==> config.mk <==
export PLATFORM = ihp-sg13g2
export DESIGN_NAME = bit_scan_ctrl
export DESIGN_NICKNAME = d
export VERILOG_FILES = /design/src/rtl/bit_scan_ctrl.sv
export SDC_FILE = /design/constraint.sdc
export NUM_CORES = 1
export LEC_CHECK = 0
export BUFFER_PORTS_ARGS = -buffer_cell sg13g2_buf_2
export CAP_MARGIN = 20
export CORE_MARGIN = 20
export CORE_UTILIZATION = 46
export CTS_CLUSTER_SIZE = 5
export DETAILED_ROUTE_END_ITERATION = 12
export GPL_ROUTABILITY_DRIVEN = 0
export PLACE_DENSITY = 0.82
export SYNTH_ARGS = -nofsm -noshare
export SYNTH_HDL_FRONTEND = slang
export SYNTH_SLANG_ARGS = --single-unit
==> constraint.sdc <==
create_clock -name Clock -period 1.5 [get_ports Clock]
set_input_delay 0.375 -clock Clock [delete_from_list [all_inputs] [get_ports Clock]]
set_output_delay 0.375 -clock Clock [all_outputs]
set_load 0.05 [all_outputs]
==> src/rtl/bit_scan_ctrl.sv <==
// Purpose: scans a captured 16-bit word for the first bit equal to a polarity,
//          starting at a given index and stepping upward (optionally wrapping).
// Latency: match at offset k from the start index -> Done k+1 edges after Start accept;
//          exhaustive no-match -> 16 edges (or fewer when wrap is disabled).
// Backpressure: none; Start is only sampled in IDLE, Abort cancels an active scan.
//
// Ports:
//   Clock, Resetn        : clock, asynchronous active-low reset
//   Start, Abort         : request pulse (IDLE only), synchronous cancel (SCAN only)
//   A, SI, P             : operand word, start index, match polarity (captured on Start)
//   BS                   : registered bit-select index driven to the bit-test datapath
//   Busy, Done           : state decodes (SCAN, one-cycle DONE)
//   Found, Index, Tested : result of the last scan, held until the next accepted Start
module bit_scan_ctrl #(
  parameter bit WRAP_EN = 1'b1
) (
  input  logic        Clock,
  input  logic        Resetn,
  input  logic        Start,
  input  logic        Abort,
  input  logic [15:0] A,
  input  logic [3:0]  SI,
  input  logic        P,
  output logic [3:0]  BS,
  output logic        Busy,
  output logic        Done,
  output logic        Found,
  output logic [3:0]  Index,
  output logic [4:0]  Tested
);

  typedef enum logic [1:0] {
    ST_IDLE = 2'd0,
    ST_SCAN = 2'd1,
    ST_DONE = 2'd2
  } state_t;

  state_t      state_q;
  logic [15:0] a_q;
  logic [3:0]  si_q;
  logic        p_q;
  logic [3:0]  bs_q;
  logic        found_q;
  logic [3:0]  index_q;
  logic [4:0]  tested_q;

  logic        bit_hit;
  logic [4:0]  tested_d;
  logic        scan_end;

  // Bit under test comes from the captured word, so input changes mid-scan are invisible.
  assign bit_hit  = (a_q[bs_q] == p_q);
  assign tested_d = tested_q + 5'd1;
  // Stop on the 16th evaluation, or at the top bit when wrapping is disabled.
  assign scan_end = (tested_d == 5'd16) || (!WRAP_EN && (bs_q == 4'd15));

  always_ff @(posedge Clock or negedge Resetn) begin
    if (!Resetn) begin
      state_q  <= ST_IDLE;
      a_q      <= '0;
      si_q     <= '0;
      p_q      <= 1'b0;
      bs_q     <= '0;
      found_q  <= 1'b0;
      index_q  <= '0;
      tested_q <= '0;
    end else begin
      case (state_q)
        ST_IDLE: begin
          if (Start) begin
            a_q      <= A;
            si_q     <= SI;
            p_q      <= P;
            bs_q     <= SI;
            tested_q <= '0;
            found_q  <= 1'b0;
            state_q  <= ST_SCAN;
          end
        end
        ST_SCAN: begin
          // Abort takes priority over a match evaluated on the same edge.
          if (Abort) begin
            found_q <= 1'b0;
            state_q <= ST_IDLE;
          end else begin
            tested_q <= tested_d;
            if (bit_hit) begin
              found_q <= 1'b1;
              index_q <= bs_q;
              state_q <= ST_DONE;
            end else if (scan_end) begin
              found_q <= 1'b0;
              index_q <= si_q;
              state_q <= ST_DONE;
            end else begin
              bs_q <= bs_q + 4'd1;
            end
          end
        end
        ST_DONE: begin
          state_q <= ST_IDLE;
        end
        default: begin
          state_q <= ST_IDLE;
        end
      endcase
    end
  end

  assign Busy   = (state_q == ST_SCAN);
  assign Done   = (state_q == ST_DONE);
  assign BS     = bs_q;
  assign Found  = found_q;
  assign Index  = index_q;
  assign Tested = tested_q;

endmodule

=== Yosys cells after proc, flatten, opt, wreduce, memory -nomap -nowiden ===
Index checks and enable logic that the tools add are counted.

* Flip-flop bits (word level): 37
* Latch bits: 0
* Memory bits (writable): 0
* Memory bits (read-only): 0
* Bits of input ports: 25
* Output and inout bits: 16
* Memories kept: 0

* $add $sub $neg: 2
* $mul: 0
* Div/mod/pow operators: 0
* $lt $le $gt $ge: 1
* Eq/ne operators: 9
* Shifts and indexed selects: 0
* Mux-type cells: 22
* Bitwise gates (word level): 1
* Reductions and logical operators: 9

{| class="wikitable"
|+ Operators by type and width
! cell !! number
|-
| 4-bit two-way mux || 6
|-
| 5-bit two-way mux || 2
|-
| 5-bit one-hot mux with 2 select lines || 1
|-
| 3-bit AND reduction || 3
|-
| 2-bit two-way mux || 4
|-
| 2-bit != test, second input constant || 4
|-
| 4-bit one-hot mux with 2 select lines || 1
|-
| 5-bit by 1-bit adder with 5-bit output, second input constant || 1
|-
| 5-bit == test, second input constant || 1
|-
| 4-bit by 5-bit less-than comparator with 1-bit output, second input constant || 1
|-
| 1-bit two-way mux || 5
|-
| 5-bit AND reduction || 1
|-
| 4-bit by 1-bit adder with 4-bit output, second input constant || 1
|-
| 1-bit binary-select mux with 4-bit select || 1
|-
| 4-bit by 2-bit != test with 1-bit output, second input constant || 1
|-
| 2-bit one-hot mux with 2 select lines || 1
|-
| 2-bit AND reduction || 2
|-
| 2-bit nonzero test || 2
|-
| 2-bit by 1-bit == test with 1-bit output, second input constant || 1
|-
| 2-bit == test, second input constant || 1
|-
| 2-bit zero test || 1
|-
| 1-bit one-hot mux with 2 select lines || 1
|-
| 1-bit == test || 1
|-
| 1-bit NOT || 1
|}

=== Depth between registers and ports, before layout ===
Gate-level depths: netlist of the first run.

* Word-level depth: 6
* Mapped depth: 8

=== Least setup slack after synthesis of the first run ===
OpenSTA, ideal clock, no wires.

* Path kind: reg2reg
* Start: reg bs_q[2], in the netlist BS[2]
* End: reg bs_q[0], in the netlist BS[0]
* Arrival time: 1.487 ns
* Data required time: 1.378 ns
* Setup slack: -0.109 ns
* Cell stages (with the launch flop): 8
* Buffers on the path: 1
* Period minus slack after synthesis: 1.609 ns
* Path through: dfrbpq_1 > buf_16 > mux2_1 > mux4_1 > and2_2 > a221oi_1 > a221oi_1 > mux2_1

* Cells in the longest elaborated chain, start to end: 5

{| class="wikitable"
|+ RTL lines
! item !! RTL line !! source
|-
| start, declared || 42 || <nowiki>logic [3:0] bs_q;</nowiki>
|-
| start signal, assigned || 96 || <nowiki>bs_q <= bs_q + 4'd1;</nowiki>
|-
| 1-bit binary-select mux with 4-bit select || 52 || <nowiki>assign bit_hit = (a_q[bs_q] == p_q);</nowiki>
|-
| 1-bit two-way mux (implied by the code) || 52 ||
|-
| 1-bit == test || 52 ||
|-
| 2-bit != test (no source line) || - ||
|-
| 5-bit AND reduction (no source line) || - ||
|}

Every way passes these cells. The select of a mux whose other input is x is not followed.
A chain may end at the register's enable or synchronous reset.

=== Worst setup path in the final report of the first run ===
Same ends and word-level chain as after synthesis.

==> reports/metrics.yaml, run 1 <==
floorplan:
  die_h_um: 126
  row_count: 22
  die_w_um: 126
  core-area_um2: 7110
  fp.dieArea_um2: 15900
  io_pins: 41
  tap_cells: 0
  start_util_pct: 47.9
sta:
  rsz0062_at_grt: "false"
  fin_crit_sh_pct: 95.4
  fmax_mhz: 699
  drv_fanout: 0
  hold_ws_ns: 0.297
  slew_headroom_pct: 91.4
  clock_skew_ns: 0.00695
  finalMaxSlewViolations: 0
  worstMarginPinSlew_ns: 0.215
  post-route-min-period_ns: 1.43
  setup_violations: 0
  timing.final.ws_setup_ns: 0.0692
  hold_violations: 0
pwr:
  power_density_nw_per_um2: 1040
  ir_drop_mv: 9.28
  p_int_mw: 2.95
  seqPwrFrac_pct: 49.8
  p_leak_nw: 210
  p_sw_share_pct: 30.9
  comb_power_share_pct: 38.7
  p_sw_mw: 1.32
  clkPwrFrac_pct: 11.5
detailed_routing:
  routed_wirelength_um: 6100
  wl_per_cell_um: 24.2
  drtPass1Iterations: 4
  via_per_inst: 5.82
  drt_iter0_drc: 61
  num_vias: 1466
  drtAntennaViolNets: 0
  drc_errors: 0
yosys:
  syn-cell-area_um2: 3400
  yosys-top-cells-area: "dfrbpq_1 53%, mux2_1 14%, o21ai_1 4.5%, a221oi_1 2.6%, inv_1 2.4%"
  ys_types: 31
  syn_avg_cell_area_um2: 19.6
  yosysWarnings: 1
  ys_ff_latch: 37
  seq_area_frac_synth_pct: 53.3
  synth.largest_area_cell: "dfrbpq_1"
  synth_nets: 199
  netlist.area_leader.share_pct: 53.3
  synth-main-ff-cell: "dfrbpq_1"
  synthCells: 174
layout:
  ff_latch_area_um2: 1810
  diodes: 0
  multi_input_area_um2: 1440
  layout-drive-gt1-share_pct: 25.8
  fin_nets: 272
  fillerInstances: 392
  final_common_cell: "buf_2"
  syn2layout_area_growth_pct: 20.3
  layout_common_cells: "42 x buf_2, 36 x dfrbpq_1, 28 x buf_1"
global_route:
  grt_pass1_vias: 1551
  use_metal3_pct: 9.26
  grt_usage_pct: 5.68
  use_metal2_pct: 14.0
  use_metal4_pct: 0.0599
  busiest_layer: "Metal2"
  grt_pass1_wl_um: 9750
  gr-total-overflow: 0
  grt_start_max_net_pins: 9
  antenna_found_initial: 0
clock_tree:
  tritoncts: "done"
  clk_pin_slew_ns: 0.04
  cts_buffers: 9
  clk_latency_ns: 0.23
  clockRootBuffer: "buf_4"
  cts_buffer_depth: 2
  cts.sinks: 37
  h-tree-depth: 3
worst_setup_path:
  cp.required_ns: 1.61
  worst-path-max-fanout: 7
  cp.arrival_ns: 1.54
  crit_type: "reg -> reg"
  start_kind: "flip-flop"
  endpoint_kind: "flip-flop"
place:
  numPortBuffers: 40
  dpl_worst_slack_ns: 0.00890
  dp_hpwl_um: 4760
run:
  max_cap_violations: 0
outcome:
  outcome: "complete, no violations"
worst_hold_path:
  min_path_type: "reg -> reg"
-- logic make-up (layout without fill, tap and decap cells) --
logic type,after synthesis,after routing,synth area share [%]
flip-flops,37,37,53.3
AO/OA/AOI/OAI,39,39,12.3
multiplexers,30,30,16.7
AND/OR/NAND/NOR,46,46,12.3
XOR/XNOR,1,1,0.426
buffers and inverters,21,99,5.01
-- metrics by stage --
step	cells	setup TNS, ns	util, %	power [mW]	cell area [um^2]
final	252	0	57.6	4.27	4090
after global routing	252	0	57.6	4.51	4090
after CTS	247	0	56.7	4.23	4030
after detailed placement	230	0	54.1	3.74	3840
after global placement	230	0	54.1	3.71	3840
after floorplan	174	-0.00853	-	3.37	3410
-- final cells by class --
type                            instances  share of cell area [%]
Timing Repair Buffer                   68                    14.3
Multi-Input combinational cell        116                    35.1
Clock inverter                          3                   0.399
Sequential cell                        37                    44.3
Clock buffer                           13                    3.90
Inverter                               15                    1.99
-- flip-flops by register name, indices dropped and copies added (netlist names) --
register  flops
p_q           1
si_q          4
BS            4
Index         4
Found         1
a_q          16
Tested        5
state_q       2
-- worst paths after layout --
check | depth (start not counted) | slack [ns] | endpoint | startpoint
min reg2reg | 2 | 0.30 | Found | Found
max reg2reg | 7 | 0.07 | BS[0] | BS[2]
min in group asynchronous | 2 | 0.47 | a_q[13] | Resetn
min | 2 | 0.30 | Found | Found
max | 7 | 0.07 | BS[0] | BS[2]
max in group asynchronous | 2 | 0.84 | si_q[0] | Resetn
-- power by group through the flow --
| stage | clock, mW | sequential, mW | combinational (mW) |
|---|---|---|---|
| global route | 0.543 | 2.18 | 1.79 |
| floorplan | 0 | 2.29 | 1.09 |
| finish | 0.490 | 2.13 | 1.66 |
| global placement | 0 | 2.15 | 1.56 |
| CTS | 0.500 | 2.14 | 1.60 |
| detailed placement | 0 | 2.15 | 1.59 |
-- layer usage --
layer	routed length (um)	share of wire, %
Metal3	2760	45
Metal2	3210	53
Metal4	139	2.3
Metal5	0	0
-- synthesized netlist by cell type (2+ instances only) --
cell type  instances
o21ai_1           17
nand2_1           10
a221oi_1           6
a22oi_1            3
a21o_1             6
nor3_1             6
buf_1              4
nor2_1            10
a21oi_1            6
nand3_1            3
and2_1             2
dfrbpq_1          37
or2_1              2
inv_1             15
mux2_1            26
mux2_2             3
nand2b_1           4
-- worst max-delay path, stage by stage (launching register included) --
cell and delay (ns):
dfrbpq_2 0.20, buf_1 0.09, mux2_1 0.16, mux4_1 0.20, and2_2 0.11, or4_1 0.28
a221oi_1 0.16, mux2_1 0.12
-- what timing repair did --
item | CTS | global route
gates cloned | 0 | 0
hold buffers | 0 | 0
endpoints found under the setup margin | 1 | 9
pin swaps | 1 | 4
gates resized for setup | 0 | 5
setup buffers | 1 | 5
Power figures use the tool's default switching activity.
==> run 2, diff against run 1 <==
--- a/config.mk
+++ b/config.mk
@@ -12,6 +12,7 @@
 export CTS_CLUSTER_SIZE = 5
 export DETAILED_ROUTE_END_ITERATION = 12
 export GPL_ROUTABILITY_DRIVEN = 0
+export MAX_ROUTING_LAYER = Metal4
 export PLACE_DENSITY = 0.82
 export SYNTH_ARGS = -nofsm -noshare
 export SYNTH_HDL_FRONTEND = slang
==> run 2 against run 1 <==
Effect of this change:
- critical path depth unchanged
- clock skew about the same
- first-iteration DRC count up 13%
- combinational power about the same
- largest cell class unchanged
- highest routed layer unchanged
==> reports/metrics.yaml, run 2 (synthesized netlist as in run 1, its figures left out) <==
layout:
  fin_nets: 272
  layout-drive-gt1-share_pct: 25.8
  syn2layout_area_growth_pct: 20.3
  largest_reg_flops: 16
  diodes: 0
  layout_common_cells: "42 x buf_2, 36 x dfrbpq_1, 28 x buf_1"
  top_register: "a_q"
  final_common_cell: "buf_2"
  fillerInstances: 392
clock_tree:
  clockRootBuffer: "buf_4"
  cts.sinks: 37
  clk_pin_slew_ns: 0.04
  cts_buffers: 9
  tritoncts: "done"
  h-tree-depth: 3
  cts_buffer_depth: 2
  clk_latency_ns: 0.23
floorplan:
  row_count: 22
  io_pins: 41
  die_w_um: 126
  fp.dieArea_um2: 15900
  tap_cells: 0
  die_h_um: 126
  core-area_um2: 7110
  start_util_pct: 47.9
sta:
  slew_headroom_pct: 91.5
  fmax_mhz: 697
  post-route-min-period_ns: 1.43
  worstMarginPinSlew_ns: 0.214
  drv_fanout: 0
  finalMaxSlewViolations: 0
  rsz0062_at_grt: "false"
  timing.final.ws_setup_ns: 0.0659
  setup_violations: 0
  hold_violations: 0
  fin_crit_sh_pct: 95.6
  clock_skew_ns: 0.00692
pwr:
  p_int_mw: 2.95
  seqPwrFrac_pct: 49.8
  power_mw: 4.27
  p_sw_share_pct: 30.8
  p_sw_mw: 1.32
  clkPwrFrac_pct: 11.5
  p_leak_nw: 210
  comb_power_share_pct: 38.7
  power_density_nw_per_um2: 1040
  ir_drop_mv: 9.27
place:
  numPortBuffers: 40
  dp_hpwl_um: 4760
  dpl_worst_slack_ns: 0.00890
detailed_routing:
  wl_per_cell_um: 24.1
  via_per_inst: 5.71
  drt_iter0_drc: 69
  drtAntennaViolNets: 0
  num_vias: 1438
  drtPass1Iterations: 4
  drc_errors: 0
  routed_wirelength_um: 6080
worst_setup_path:
  worst-path-max-fanout: 7
  r2r_start: "BS[2]"
  cp.arrival_ns: 1.55
  cp.required_ns: 1.61
  rr_worst_depth: 7
  endpoint: "BS[0]"
  ff2ff_setup_slack_ns: 0.07
  start_kind: "flip-flop"
  rr_endpoint: "BS[0]"
  endpoint_kind: "flip-flop"
  crit_type: "reg -> reg"
  worstSetupStartpoint: "BS[2]"
global_route:
  grt_usage_pct: 7.92
  grt_pass1_vias: 1567
  gr-total-overflow: 0
  grt_pass1_wl_um: 9760
  grt_start_max_net_pins: 9
  antenna_found_initial: 0
run:
  max_cap_violations: 0
worst_hold_path:
  min_path_type: "reg -> reg"
outcome:
  outcome: "complete, no violations"
## run 2: cell type report
class	count	area, um^2	share of cell area (%)
Clock buffer	13	160	3.90
Clock inverter	3	16.3	0.399
Inverter	15	81.6	1.99
Multi-Input combinational cell	116	1440	35.1
Sequential cell	37	1810	44.3
Timing Repair Buffer	68	584	14.3
## run 2: worst min-delay path by stage
stage | start | to | slack, ns | cells past startpoint
floorplan | a_q[10] | a_q[10] | 0.30 | 1
global placement | Found | Found | 0.28 | 2
detailed placement | Found | Found | 0.29 | 2
CTS | Found | Found | 0.30 | 2
global route | P | p_q | 0.31 | 3
finish | Found | Found | 0.30 | 2
## run 2: per-stage QoR
step                      cell area [um^2]  hold WS, ns   TNS, ns  util [%]  instances
after detailed placement              3840        0.286         0      54.1        230
after global routing                  4090        0.308         0      57.6        252
after floorplan                       3410        0.299  -0.00853         -        174
after global placement                3840        0.282         0      54.1        230
after CTS                             4030        0.299         0      56.7        247
final                                 4090        0.296         0      57.6        252
## run 2: critical path, cell delays in order (launching register included)
cell and delay, ns:
dfrbpq_2 0.20, buf_1 0.09, mux2_1 0.16, mux4_1 0.20, and2_2 0.11, or4_1 0.28, a221oi_1 0.16, mux2_1 0.12
## run 2: power by group through the flow
| stage | combinational [mW] | sequential [mW] | clock, mW |
|---|---|---|---|
| 5_1_grt | 1.79 | 2.18 | 0.543 |
| 6_report | 1.65 | 2.13 | 0.490 |
| 3_5_place_dp | 1.59 | 2.15 | 0 |
| 2_1_floorplan | 1.09 | 2.29 | 0 |
| 4_1_cts | 1.60 | 2.14 | 0.500 |
| 3_3_place_gp | 1.56 | 2.15 | 0 |
## run 2: per-layer routing
metal | vias to the layer above | routed length [um] | track usage (%)
Metal1 | 801 | - | -
Metal2 | 618 | 3230 | 13.7
Metal3 | 19 | 2750 | 9.26
Metal4 | 0 | 112 | 0.329
Metal5 | - | 0 | -
## run 2: what timing repair did
action,4_1_cts,5_1_grt
hold buffers,0,0
pin swaps,1,4
setup endpoints to repair,1,9
resized for setup,0,5
endpoints found under the hold margin,0,0
setup buffers,1,5
==> run 3, diff against run 2 <==
--- a/config.mk
+++ b/config.mk
@@ -8,12 +8,13 @@
 export BUFFER_PORTS_ARGS = -buffer_cell sg13g2_buf_2
 export CAP_MARGIN = 20
 export CORE_MARGIN = 20
-export CORE_UTILIZATION = 46
+export CORE_UTILIZATION = 50
 export CTS_CLUSTER_SIZE = 5
 export DETAILED_ROUTE_END_ITERATION = 12
 export GPL_ROUTABILITY_DRIVEN = 0
+export GPL_TIMING_DRIVEN = 0
 export MAX_ROUTING_LAYER = Metal4
-export PLACE_DENSITY = 0.82
+export PLACE_DENSITY = 0.87
 export SYNTH_ARGS = -nofsm -noshare
 export SYNTH_HDL_FRONTEND = slang
 export SYNTH_SLANG_ARGS = --single-unit
==> run 3 against run 2 <==
Effect of this change:
- combinational power up 9%
- cell count decreased by 1.6%
- sequential share of layout area down 0.34 points
- via count rose by 2.2%
- clock power down 0.8%
- first-iteration DRC count rose by 30%
- utilization up 5.8 points
- critical path depth increased by 2
- clock skew fell by 0.0033 ns
- critical path type unchanged
- largest cell class unchanged
==> reports/metrics.yaml, run 3 (synthesized netlist as in run 1, its figures left out) <==
worst_setup_path:
  r2r_start: "BS[2]"
  cp.arrival_ns: 1.55
  endpoint_kind: "flip-flop"
  slowest_stage: "dfrbpq_2"
  cp.required_ns: 1.58
  cp_cell_sequence: "buf_8 > mux2_1 > o21ai_1 > nor4_2 > buf_1 > buf_2 > or3_2 > and2_2 > a221oi_1"
  critical_path.max_stage_delay_ns: 0.21
  crit_type: "reg -> reg"
  worstSetupStartpoint: "BS[2]"
  start_kind: "flip-flop"
  worst-path-max-fanout: 8
pwr:
  p_int_mw: 3.06
  ir_drop_mv: 15.1
  comb_power_share_pct: 40.6
  power_density_nw_per_um2: 1070
  p_leak_nw: 175
  p_sw_share_pct: 30.9
  seqPwrFrac_pct: 48.4
  clkPwrFrac_pct: 11.0
  p_sw_mw: 1.36
floorplan:
  start_util_pct: 52.2
  row_count: 21
  tap_cells: 0
  die_h_um: 123
  fp.dieArea_um2: 15000
  die_w_um: 123
  core-area_um2: 6520
  io_pins: 41
place:
  dp_hpwl_um: 4920
  dpl_worst_slack_ns: -0.262
  dp.cells: 225
  numPortBuffers: 40
sta:
  timing.final.ws_setup_ns: 0.0366
  worstMarginPinSlew_ns: 0.279
  fin_tns_setup_ns: 0
  drv_fanout: 0
  finalMaxSlewViolations: 0
  setup_violations: 0
  post-route-min-period_ns: 1.46
  hold_violations: 0
  clock_skew_ns: 0.00362
  fin_crit_sh_pct: 97.6
  slew_headroom_pct: 88.9
  fmax_mhz: 683
clock_tree:
  clockRootBuffer: "buf_4"
  cts.sinks: 37
  clk_pin_slew_ns: 0.04
  cts_buffers: 9
  cts_hold_buf: 0
  tritoncts: "done"
  h-tree-depth: 3
  clk_latency_ns: 0.23
  cts_buffer_depth: 2
detailed_routing:
  num_vias: 1470
  via_per_inst: 5.93
  metal2Wirelength_um: 3390
  drc_errors: 0
  wl_metal3_um: 2760
  dr.max_layer_used: "Metal4"
  routed_wirelength_um: 6360
  drt_iter0_drc: 90
  wl_per_cell_um: 25.6
  drtPass1Iterations: 4
  drtAntennaViolNets: 0
  routed-wl-metal4_um: 204
global_route:
  grt_pass1_wl_um: 9710
  antenna_found_initial: 0
  grt_start_max_net_pins: 9
  gr-total-overflow: 0
  grt_pass1_vias: 1507
  grt_usage_pct: 8.28
layout:
  fin_util_pct: 63.4
  layout-drive-gt1-share_pct: 30.6
  final_common_cell: "buf_2"
  layout_common_cells: "46 x buf_2, 34 x dfrbpq_1, 26 x mux2_1"
  fin_nets: 268
  largest_reg_flops: 16
  fillerInstances: 338
  diodes: 0
  top_register: "a_q"
  stdcell_count: 248
  syn2layout_area_growth_pct: 21.4
worst_hold_path:
  min_path_type: "reg -> reg"
  min-delay-start: "Found"
outcome:
  outcome: "complete, no violations"
run:
  max_cap_violations: 0
[run 3: cell count changes in the layout (fill, tap and decap cells not counted), moves of 2 or more]
cell      delta
dfrbpq_1     -2
dfrbpq_2     +2
buf_1       -10
nor3_1       -2
nor3_2       +2
buf_2        +4
buf_8        +3
[run 3: metal layers]
| layer | global-route usage, % | up-vias |
|---|---|---|
| Metal5 | - | - |
| Metal4 | 0 | 0 |
| Metal3 | 9.54 | 37 |
| Metal2 | 14.9 | 641 |
| Metal1 | - | 792 |
[run 3: per-stage QoR]
stage / hold WS, ns / area [um^2] / power [mW]
floorplan: 0.299 / 3410 / 3.37
global placement: 0.274 / 3770 / 3.72
detailed placement: 0.277 / 3850 / 3.80
CTS: 0.289 / 4080 / 4.35
global route: 0.300 / 4130 / 4.65
finish: 0.286 / 4130 / 4.42
[run 3: final cells by class]
| class | count | area [um^2] | area share [%] |
|---|---|---|---|
| Sequential cell | 37 | 1820 | 44.0 |
| Multi-Input combinational cell | 116 | 1450 | 35.1 |
| Timing Repair Buffer | 60 | 559 | 13.5 |
| Clock buffer | 13 | 160 | 3.86 |
| Inverter | 15 | 83.5 | 2.02 |
| Buffer | 4 | 45.4 | 1.10 |
| Clock inverter | 3 | 16.3 | 0.395 |
[run 3: power by group through the flow]
stage / sequential [mW] / clock, mW / combinational (mW)
floorplan: 2.29 / 0 / 1.09
global placement: 2.12 / 0 / 1.59
detailed placement: 2.15 / 0 / 1.66
CTS: 2.13 / 0.497 / 1.72
global route: 2.18 / 0.541 / 1.93
finish: 2.14 / 0.486 / 1.80
[run 3: worst max-delay path: cells and delay by family (launching register included)]
| kind | cells | cell delay (ns) |
|---|---|---|
| flops | 1 | 0.21 |
| simple gates | 3 | 0.39 |
| buf+inv | 3 | 0.26 |
| mux | 1 | 0.16 |
| compound gates | 2 | 0.30 |
[run 3: worst paths after layout]
kind / slack [ns] / cells past startpoint / to
max: 0.04 / 9 / Index[0]
min: 0.29 / 2 / Found
max reg2reg: 0.04 / 9 / Index[0]
min reg2reg: 0.29 / 2 / Found
max in group asynchronous: 0.61 / 3 / BS[3]
min in group asynchronous: 0.33 / 1 / state_q[1]
[run 3: repair_timing]
item                                   CTS  global route
endpoints found under the hold margin    0             0
pin swaps                                2             8
setup endpoints to repair               12            23
resized for setup                        6            10
setup buffers                            4             5
